### src/rtl/population_dispatcher_if.sv
// Bundle of the dispatcher's memory, evaluator and controller signals.
// The master modport is the dispatcher; the slave modport is everything around it.
interface population_dispatcher_if #(
    parameter int DATA_WIDTH      = 4,
    parameter int LATTICE_LENGTH  = 11,
    parameter int SELF_FIT_LENGTH = 10,
    parameter int ADDR_WIDTH      = 6
);
    localparam int INDIVIDUAL_LENGTH = LATTICE_LENGTH * DATA_WIDTH;

    logic                         start_i;
    logic                         pop_rd_en_o;
    logic [ADDR_WIDTH-1:0]        pop_rd_addr_o;
    logic [INDIVIDUAL_LENGTH-1:0] pop_rd_data_i;
    logic                         wr_initial_o;
    logic [INDIVIDUAL_LENGTH-1:0] individual_vec_o;
    logic                         in_valid_o;
    logic                         fit_valid_i;
    logic [SELF_FIT_LENGTH-1:0]   fit_data_i;
    logic                         fit_wr_en_o;
    logic [ADDR_WIDTH-1:0]        fit_wr_addr_o;
    logic [SELF_FIT_LENGTH-1:0]   fit_wr_data_o;
    logic [SELF_FIT_LENGTH-1:0]   best_fit_o;
    logic [ADDR_WIDTH-1:0]        best_idx_o;
    logic                         busy_o;
    logic                         done_o;

    modport master (
        input  start_i, pop_rd_data_i, fit_valid_i, fit_data_i,
        output pop_rd_en_o, pop_rd_addr_o, wr_initial_o, individual_vec_o, in_valid_o,
               fit_wr_en_o, fit_wr_addr_o, fit_wr_data_o, best_fit_o, best_idx_o,
               busy_o, done_o
    );

    modport slave (
        output start_i, pop_rd_data_i, fit_valid_i, fit_data_i,
        input  pop_rd_en_o, pop_rd_addr_o, wr_initial_o, individual_vec_o, in_valid_o,
               fit_wr_en_o, fit_wr_addr_o, fit_wr_data_o, best_fit_o, best_idx_o,
               busy_o, done_o
    );
endinterface

### src/rtl/population_dispatcher.sv
// Runs one fitness-evaluation pass: streams every individual to the evaluator,
// stores returned energies in arrival order and tracks the minimum-energy individual.
module population_dispatcher #(
    parameter int NUM_PARTICLE_TYPE = 3,
    parameter int DATA_WIDTH        = 4,
    parameter int LATTICE_LENGTH    = 11,
    parameter int INDIVIDUAL_LENGTH = LATTICE_LENGTH * DATA_WIDTH,
    parameter int SELF_FIT_LENGTH   = 10,
    parameter int POP_SIZE          = 50,
    parameter int ADDR_WIDTH        = 6
) (
    input  logic                   clk_i,
    input  logic                   rst_n,
    population_dispatcher_if.master bus
);
    // Counters must be able to hold POP_SIZE itself, one past the last address.
    localparam int CNT_WIDTH = $clog2(POP_SIZE + 1);

    if (NUM_PARTICLE_TYPE < 1 || (2 ** ADDR_WIDTH) < POP_SIZE) begin : g_param_check
        $error("population_dispatcher: invalid NUM_PARTICLE_TYPE or ADDR_WIDTH too small");
    end

    typedef enum logic [2:0] {
        S_IDLE,
        S_INIT,
        S_STREAM,
        S_DRAIN,
        S_DONE
    } state_e;

    state_e                       state_q, state_d;
    logic [CNT_WIDTH-1:0]         issue_cnt_q, issue_cnt_d;
    logic [CNT_WIDTH-1:0]         recv_cnt_q, recv_cnt_d;
    logic [SELF_FIT_LENGTH-1:0]   best_fit_q, best_fit_d;
    logic [ADDR_WIDTH-1:0]        best_idx_q, best_idx_d;
    logic                         rd_en_q;
    logic                         in_valid_q;
    logic [INDIVIDUAL_LENGTH-1:0] vec_q;

    logic                         pop_rd_en;
    logic [ADDR_WIDTH-1:0]        pop_rd_addr;
    logic                         wr_initial;
    logic                         accept;

    // NOTE: every variable gets a default before the case so no path leaves one unassigned and infers a latch.
    always_comb begin
        state_d     = state_q;
        issue_cnt_d = issue_cnt_q;
        recv_cnt_d  = recv_cnt_q;
        best_fit_d  = best_fit_q;
        best_idx_d  = best_idx_q;
        pop_rd_en   = 1'b0;
        pop_rd_addr = '0;
        wr_initial  = 1'b0;
        accept      = 1'b0;

        case (state_q)
            S_IDLE: begin
                if (bus.start_i) state_d = S_INIT;
            end
            S_INIT: begin
                wr_initial  = 1'b1;
                issue_cnt_d = '0;
                recv_cnt_d  = '0;
                best_fit_d  = '1;
                best_idx_d  = '0;
                state_d     = S_STREAM;
            end
            S_STREAM: begin
                pop_rd_en   = 1'b1;
                pop_rd_addr = ADDR_WIDTH'(issue_cnt_q);
                issue_cnt_d = issue_cnt_q + 1'b1;
                if (issue_cnt_q == CNT_WIDTH'(POP_SIZE - 1)) state_d = S_DRAIN;
            end
            S_DRAIN: ;
            S_DONE: begin
                state_d = S_IDLE;
            end
            default: state_d = S_IDLE;
        endcase

        // Results are only collected while a pass is in flight and not yet complete.
        if ((state_q == S_STREAM || state_q == S_DRAIN) && bus.fit_valid_i &&
            recv_cnt_q < CNT_WIDTH'(POP_SIZE)) begin
            accept     = 1'b1;
            recv_cnt_d = recv_cnt_q + 1'b1;
            if (bus.fit_data_i < best_fit_q) begin
                best_fit_d = bus.fit_data_i;
                best_idx_d = ADDR_WIDTH'(recv_cnt_q);
            end
        end

        if (state_q == S_DRAIN && recv_cnt_d == CNT_WIDTH'(POP_SIZE)) state_d = S_DONE;
    end

    // NOTE: state is updated with non-blocking assignments so all registers sample the same pre-edge values.
    always_ff @(posedge clk_i or negedge rst_n) begin
        if (!rst_n) begin
            state_q     <= S_IDLE;
            issue_cnt_q <= '0;
            recv_cnt_q  <= '0;
            best_fit_q  <= '1;
            best_idx_q  <= '0;
            rd_en_q     <= 1'b0;
            in_valid_q  <= 1'b0;
            vec_q       <= '0;
        end else begin
            state_q     <= state_d;
            issue_cnt_q <= issue_cnt_d;
            recv_cnt_q  <= recv_cnt_d;
            best_fit_q  <= best_fit_d;
            best_idx_q  <= best_idx_d;
            rd_en_q     <= pop_rd_en;
            in_valid_q  <= rd_en_q;
            if (rd_en_q) vec_q <= bus.pop_rd_data_i;
        end
    end

    assign bus.pop_rd_en_o      = pop_rd_en;
    assign bus.pop_rd_addr_o    = pop_rd_addr;
    assign bus.wr_initial_o     = wr_initial;
    assign bus.individual_vec_o = vec_q;
    assign bus.in_valid_o       = in_valid_q;
    assign bus.fit_wr_en_o      = accept;
    assign bus.fit_wr_addr_o    = ADDR_WIDTH'(recv_cnt_q);
    assign bus.fit_wr_data_o    = bus.fit_data_i;
    assign bus.best_fit_o       = best_fit_q;
    assign bus.best_idx_o       = best_idx_q;
    assign bus.busy_o           = (state_q != S_IDLE);
    assign bus.done_o           = (state_q == S_DONE);
endmodule
### src/flat_wrapper.sv
// flat-port wrapper written by rule: the top's interface ports become plain ports
module population_dispatcher_flat 
#(
    parameter int NUM_PARTICLE_TYPE = 3,
    parameter int DATA_WIDTH        = 4,
    parameter int LATTICE_LENGTH    = 11,
    parameter int INDIVIDUAL_LENGTH = LATTICE_LENGTH * DATA_WIDTH,
    parameter int SELF_FIT_LENGTH   = 10,
    parameter int POP_SIZE          = 50,
    parameter int ADDR_WIDTH        = 6
)
  (clk_i, rst_n, bus_start_i, bus_pop_rd_data_i, bus_fit_valid_i, bus_fit_data_i, bus_pop_rd_en_o, bus_pop_rd_addr_o, bus_wr_initial_o, bus_individual_vec_o, bus_in_valid_o, bus_fit_wr_en_o, bus_fit_wr_addr_o, bus_fit_wr_data_o, bus_best_fit_o, bus_best_idx_o, bus_busy_o, bus_done_o);
  population_dispatcher_if #(.DATA_WIDTH(DATA_WIDTH), .LATTICE_LENGTH(LATTICE_LENGTH), .SELF_FIT_LENGTH(SELF_FIT_LENGTH), .ADDR_WIDTH(ADDR_WIDTH)) bus_i ();
  input  logic clk_i;
  input  logic rst_n;
  input wire logic [$bits(bus_i.start_i)-1:0] bus_start_i;
  input wire logic [$bits(bus_i.pop_rd_data_i)-1:0] bus_pop_rd_data_i;
  input wire logic [$bits(bus_i.fit_valid_i)-1:0] bus_fit_valid_i;
  input wire logic [$bits(bus_i.fit_data_i)-1:0] bus_fit_data_i;
  output wire logic [$bits(bus_i.pop_rd_en_o)-1:0] bus_pop_rd_en_o;
  output wire logic [$bits(bus_i.pop_rd_addr_o)-1:0] bus_pop_rd_addr_o;
  output wire logic [$bits(bus_i.wr_initial_o)-1:0] bus_wr_initial_o;
  output wire logic [$bits(bus_i.individual_vec_o)-1:0] bus_individual_vec_o;
  output wire logic [$bits(bus_i.in_valid_o)-1:0] bus_in_valid_o;
  output wire logic [$bits(bus_i.fit_wr_en_o)-1:0] bus_fit_wr_en_o;
  output wire logic [$bits(bus_i.fit_wr_addr_o)-1:0] bus_fit_wr_addr_o;
  output wire logic [$bits(bus_i.fit_wr_data_o)-1:0] bus_fit_wr_data_o;
  output wire logic [$bits(bus_i.best_fit_o)-1:0] bus_best_fit_o;
  output wire logic [$bits(bus_i.best_idx_o)-1:0] bus_best_idx_o;
  output wire logic [$bits(bus_i.busy_o)-1:0] bus_busy_o;
  output wire logic [$bits(bus_i.done_o)-1:0] bus_done_o;
  assign bus_i.start_i = bus_start_i;
  assign bus_i.pop_rd_data_i = bus_pop_rd_data_i;
  assign bus_i.fit_valid_i = bus_fit_valid_i;
  assign bus_i.fit_data_i = bus_fit_data_i;
  assign bus_pop_rd_en_o = bus_i.pop_rd_en_o;
  assign bus_pop_rd_addr_o = bus_i.pop_rd_addr_o;
  assign bus_wr_initial_o = bus_i.wr_initial_o;
  assign bus_individual_vec_o = bus_i.individual_vec_o;
  assign bus_in_valid_o = bus_i.in_valid_o;
  assign bus_fit_wr_en_o = bus_i.fit_wr_en_o;
  assign bus_fit_wr_addr_o = bus_i.fit_wr_addr_o;
  assign bus_fit_wr_data_o = bus_i.fit_wr_data_o;
  assign bus_best_fit_o = bus_i.best_fit_o;
  assign bus_best_idx_o = bus_i.best_idx_o;
  assign bus_busy_o = bus_i.busy_o;
  assign bus_done_o = bus_i.done_o;
  population_dispatcher #(.NUM_PARTICLE_TYPE(NUM_PARTICLE_TYPE), .DATA_WIDTH(DATA_WIDTH), .LATTICE_LENGTH(LATTICE_LENGTH), .INDIVIDUAL_LENGTH(INDIVIDUAL_LENGTH), .SELF_FIT_LENGTH(SELF_FIT_LENGTH), .POP_SIZE(POP_SIZE), .ADDR_WIDTH(ADDR_WIDTH)) u_core (.clk_i(clk_i), .rst_n(rst_n), .bus(bus_i));
endmodule
### config.mk
export PLATFORM = ihp-sg13g2
export DESIGN_NAME = population_dispatcher_flat
export DESIGN_NICKNAME = d
export VERILOG_FILES = /design/src/rtl/population_dispatcher_if.sv /design/src/rtl/population_dispatcher.sv /design/src/flat_wrapper.sv
export SDC_FILE = /design/constraint.sdc
export NUM_CORES = 1
export LEC_CHECK = 0
export BUFFER_PORTS_ARGS = -buffer_cell sg13g2_buf_2
export CORE_MARGIN = 20
export CORE_UTILIZATION = 50
export DETAILED_ROUTE_END_ITERATION = 10
export HOLD_SLACK_MARGIN = 0.03
export PLACE_DENSITY = 0.82
export SLEW_MARGIN = 5
export SYNTH_ARGS = -nofsm -noshare
export SYNTH_HDL_FRONTEND = slang
export SYNTH_SLANG_ARGS = --single-unit
### constraint.sdc
create_clock -name clk_i -period 1.4 [get_ports clk_i]
set_clock_uncertainty 0.05 [all_clocks]
set_input_delay 0.14 -clock clk_i [delete_from_list [all_inputs] [get_ports clk_i]]
set_output_delay 0.14 -clock clk_i [all_outputs]
set_load 0.1 [all_outputs]
* Word-level counts from Yosys, hierarchy flattened
Cells that the tools add are included.
Operators by class: eq/ne operators 9, order comparisons 2, muxes and demuxes 17, reductions and logical operators 8, add/subtract/negate cells 2
Operator list (number):
- $mux W6 | 6
- $mux W10 | 3
- $add A6 B1 Y6 const B | 2
- $eq A6 B6 Y1 const B | 2
- $pmux W3 S4 | 1
- $pmux W6 S2 | 1
- $lt A10 B10 Y1 | 1
- $mux W3 | 3
- $eq A3 B2 Y1 const B | 2
- $lt A6 B6 Y1 const B | 1
- $ne A3 B2 Y1 const B | 2
- $eq A3 B1 Y1 const B | 1
- $eq A3 B3 Y1 const B | 1
- $logic_and A1 B1 Y1 | 3
- $logic_not A3 Y1 | 1
- $mux W1 | 3
- $reduce_and A3 Y1 | 1
- $reduce_bool A3 Y1 | 1
- $ne A2 B2 Y1 const B | 1
- $reduce_bool A2 Y1 | 1
- $logic_or A1 B1 Y1 | 1
Storage, ports and cells: output and inout port bits 88, flip-flop bits (word level) 77, logic and storage cells 46, bits of input ports 58

* Longest topological paths before layout
depth after elaboration 9, gate-level depth with buffers 7, gate-level depth less buffers 7

* Worst setup path after synthesis
OpenSTA, ideal clock, no wires.
kind register to register, start point reg u_core.recv_cnt_q[2], in the netlist u_core.bus.fit_wr_addr_o[2], end point reg u_core.best_fit_q[0], in the netlist u_core.bus.best_fit_o[0], buffers on the path 1, arrival time 1658 ps, clock period less this slack 1830 ps, required time 1228 ps, stages on the path, launching flop included 7, path slack -430 ps, setup time 122 ps, cell sequence dfrbpq_1 -> or3_1 -> a21oi_2 -> o21ai_1 -> a21oi_2 -> buf_8 -> mux2_1
Between the ends: cells in the longest elaborated chain, start to end 3
Ends and longest elaborated chain:
- start: declaration | RTL line population_dispatcher.sv:33 | logic [CNT_WIDTH-1:0] recv_cnt_q, recv_cnt_d;
- start signal: assignment | RTL line population_dispatcher.sv:110 | recv_cnt_q <= recv_cnt_d;
- $lt A6 B6 Y1 | RTL line population_dispatcher.sv:84 | recv_cnt_q < CNT_WIDTH'(POP_SIZE)) begin
- $logic_and A1 B1 Y1 | RTL line population_dispatcher.sv:83 | if ((state_q == S_STREAM || state_q == S_DRAIN) && bus.fit_valid_i &&
- $mux W10 | RTL line population_dispatcher.sv:83
- end signal: assignment | RTL line population_dispatcher.sv:111 | best_fit_q <= best_fit_d;
- end: declaration | RTL line population_dispatcher.sv:34 | logic [SELF_FIT_LENGTH-1:0] best_fit_q, best_fit_d;
Every way passes these cells. A chain may end at the register's enable or synchronous reset.

* Worst setup path after layout
start point in bus_fit_data_i[0], end point reg u_core.best_idx_q[2], in the netlist u_core.bus.best_idx_o[2]
Between the ends: cells in the longest elaborated chain, start to end 3
Ends and longest elaborated chain:
- start: declaration | RTL line flat_wrapper.sv:19 | input wire logic [$bits(bus_i.fit_data_i)-1:0] bus_fit_data_i;
- $lt A10 B10 Y1 | RTL line population_dispatcher.sv:87 | if (bus.fit_data_i < best_fit_q) begin
- $mux W6 | RTL line population_dispatcher.sv:87
- $mux W6 | RTL line population_dispatcher.sv:83
- named net u_core.best_idx_d[2] | RTL line population_dispatcher.sv:35 | logic [ADDR_WIDTH-1:0] best_idx_q, best_idx_d;
- end signal: assignment | RTL line population_dispatcher.sv:112 | best_idx_q <= best_idx_d;
- end: declaration | RTL line population_dispatcher.sv:35
The timed path passes the listed nets, and every way through them passes these cells.

==> impl_metrics.py <==
metrics = {
    "worst_hold_path": {
        "hold_path_class": "in2reg",
        "whs_path_depth": 4,
    },
    "synthesis": {
        "ys_ff_latch": 77,
        "yosysSeqAreaShare_pct": 59.9,
        "syn_area_per_cell_um2": 20.9,
        "yosys_warnings": 1,
        "synth_cell_types": 30,
        "synth_cells": 302,
        "synth_area_um2": 6300,
        "synth_nets": 360,
    },
    "worst_setup_path": {
        "crit_chain": "dlygate4sd3_1, buf_2, nor3_2, o21ai_1, a221oi_1, o21ai_1, a21oi_2, buf_4, mux2_2",
        "cp.arrival_ps": 1460,
        "worst_path_dominant_cell_family": "buffers and inverters",
        "slowest_delay_ps": 360,
        "critPathKind": "in2reg",
        "cp_common_cell": "o21ai_1",
        "path_max_fanout": 8,
        "end_kind": "register",
        "cp_num_cells": 9,
        "cp-start-kind": "input port",
        "crit_buf_inv": 3,
        "r2r_cells": 6,
        "critical_path_required_ps": 1560,
        "crit_slowest_cell": "dlygate4sd3_1",
    },
    "status": {
        "violations": "fanout limit",
        "outcome": "complete, but fails checks",
    },
    "power": {
        "power_switching_mw": 5.71,
        "leakagePower_nw": 258,
        "pwr-share-seq_pct": 37.6,
        "vdd_ir_drop_max_mv": 14.9,
        "power_density_nw_per_um2": 1380,
        "swShare_pct": 44.6,
        "comb_power_share_pct": 50.3,
        "power.share.clock_pct": 12.1,
        "p_int_mw": 7.08,
    },
    "placement": {
        "dp.final_hpwl_um": 11200,
        "io_buffer_count": 145,
        "place_congestion": 0.620,
        "pre_cts_slack_ps": 123,
        "place_area_um2": 7710,
    },
    "sta": {
        "whs_ps": 80.2,
        "slew_headroom_pct": 90.4,
        "setup_violations": 0,
        "drv_slew": 0,
        "rsz0062_at_grt": "no",
        "finalHoldViolCount": 0,
        "postLayoutSetupSlackWorst_ps": 98.9,
        "worst_pin_slew_ps": 241,
        "finalCriticalPeriod_ps": 1300,
        "clock.fmax_mhz": 769,
        "drv_fanout": 1,
        "fin_crit_sh_pct": 92.9,
    },
    "final_layout": {
        "antenna_cells": 0,
        "nets": 601,
        "final_core_util_pct": 78.4,
        "areaGrowthSynthToFinish_pct": 47.4,
        "drive_above_1_share_pct": 33.9,
        "finish.instance_area_um2": 9290,
        "n_fill_cell": 416,
    },
    "global_routing": {
        "grt_usage_pct": 9.32,
        "grt_first_pass_wirelength_um": 24100,
        "antenna_found_initial": 0,
        "grt_max_degree": 17,
        "grt_pass1_vias": 3274,
        "grt_overflow_total": 0,
    },
    "drt": {
        "dr.pass1.iters": 4,
        "wl_per_cell_um": 28.7,
        "final_antenna_net_count": 0,
        "drt_wl_total_um": 15900,
        "num_vias": 3044,
        "drt-initial-drc-count": 122,
        "viasPerCell": 5.48,
        "drc": 0,
    },
    "die": {
        "well_tap_count": 0,
        "die_w_um": 152,
        "die-area_um2": 23200,
        "num_rows": 28,
        "start_util_pct": 53.2,
        "core_area_um2": 11800,
        "die_h_um": 152,
        "ioPinCount": 146,
    },
    "clock_tree": {
        "path_clk_slew_ps": 30,
        "cts_buffers": 17,
        "clk_latency_ps": 330,
        "htree_levels": 4,
        "cts_root_buffer": "buf_4",
        "clockBufferDepth": 2,
        "cts.sinks": 77,
        "cts_tree": "done",
    },
    "flow_run": {
        "drv_cap": 0,
    },
}
per-stage QoR:
stage	TNS, ps	instances	total power [mW]
after global placement	0	459	10.8
after global routing	0	555	13.2
after CTS	0	547	12.6
final	0	555	12.8
after detailed placement	0	459	10.9
after floorplan	-4430	302	9.62
flip-flops by register name, summed over array words and instances, names as in the netlist:
signal and flops:
u_core.bus.individual_vec_o 44, u_core.bus.best_fit_o 10, u_core.bus.best_idx_o 6, u_core.bus.fit_wr_addr_o 6
u_core.issue_cnt_q 6, u_core.state_q 3, u_core.bus.in_valid_o 1, u_core.rd_en_q 1
final cells by class:
cell class / instances / area, µm² / area share, %
clock buffers: 28 / 472 / 5.08
repair buffers: 240 / 2610 / 28.2
flip-flops and latches: 77 / 3780 / 40.8
multi-input cells: 176 / 2220 / 23.9
inverters: 31 / 176 / 1.90
clock inverters: 3 / 16.3 / 0.176
repair_timing:
item,4_1_cts,5_1_grt
hold buffers,55,0
pin swaps,0,1
endpoints found under the setup margin,5,9
resized for setup,8,12
endpoints found under the hold margin,55,0
cloned,0,0
setup buffers,2,8
power by group through the flow:
stage | clock network [mW] | registers (mW) | logic (mW)
2_1_floorplan | 0 | 7.18 | 2.44
3_3_place_gp | 0 | 4.76 | 6.04
3_5_place_dp | 0 | 4.81 | 6.11
4_1_cts | 1.56 | 4.79 | 6.26
5_1_grt | 1.65 | 4.90 | 6.69
6_report | 1.54 | 4.81 | 6.43
logic make-up after synthesis:
group | after synthesis | share of synthesized area (%)
and+or+nand+nor | 82 | 11.5
DFF | 77 | 59.9
muxes | 63 | 18.2
buffers and inverters | 49 | 5.07
AOI/OAI and AO/OA | 27 | 4.40
xor gates and xnor gates | 4 | 0.922
metal layers:
metal | track usage, % | vias to the layer above | wire length [µm]
Metal3 | 15.3 | 51 | 7390
Metal2 | 22.8 | 1423 | 8320
Metal4 | 0 | 0 | 204
Metal5 | 0 | - | 0
Metal1 | - | 1570 | -
cell usage in the layout (no fill, tap or decap), drive strengths merged, types with 5 or more instances in the layout:
| cell type | count |
|---|---|
| a21oi | 10 |
| and2 | 12 |
| buf | 213 |
| dfrbpq | 77 |
| dlygate4sd3 | 55 |
| inv | 34 |
| mux2 | 63 |
| nand2 | 14 |
| nand3 | 8 |
| nor2 | 26 |
| nor3 | 5 |
| o21ai | 11 |
tightest hold or removal path, cell delays in order:
cell and delay, ps:
buf_2 50, nor2b_1 90, o21ai_1 70, nand3_1 40
synth_stat cells, drive strengths merged:
master	number	area share, %
dfrbpq	77	60
mux2	63	18
inv	31	2.7
nor2	26	3.0
buf	18	2.3
nand2	14	1.7
and2	12	1.8
o21ai	11	1.6
a21oi	10	1.6
nand3	8	1.2
nor3	5	0.95
nand2b	4	0.58
nand4	4	0.69
a221oi	3	0.69
a22oi	3	0.52
xor2	3	0.69
nand3b	2	0.40
nor2b	2	0.29
or3	2	0.40
and3	1	0.20
nor4	1	0.17
or4	1	0.26
xnor2	1	0.23
final timing paths:
path | start | to | slack (ps)
worst max-delay path | bus_fit_data_i[0] | u_core.bus.best_idx_o[2] | 100
worst min-delay path | bus_start_i | u_core.state_q[0] | 80
worst max register to register | u_core.state_q[1] | u_core.state_q[0] | 120
worst min register to register | u_core.state_q[2] | u_core.state_q[1] | 260
max in group asynchronous | rst_n | u_core.bus.individual_vec_o[43] | 480
min in group asynchronous | rst_n | u_core.bus.individual_vec_o[39] | 380
No activity file was read; power rests on OpenSTA's default activity.
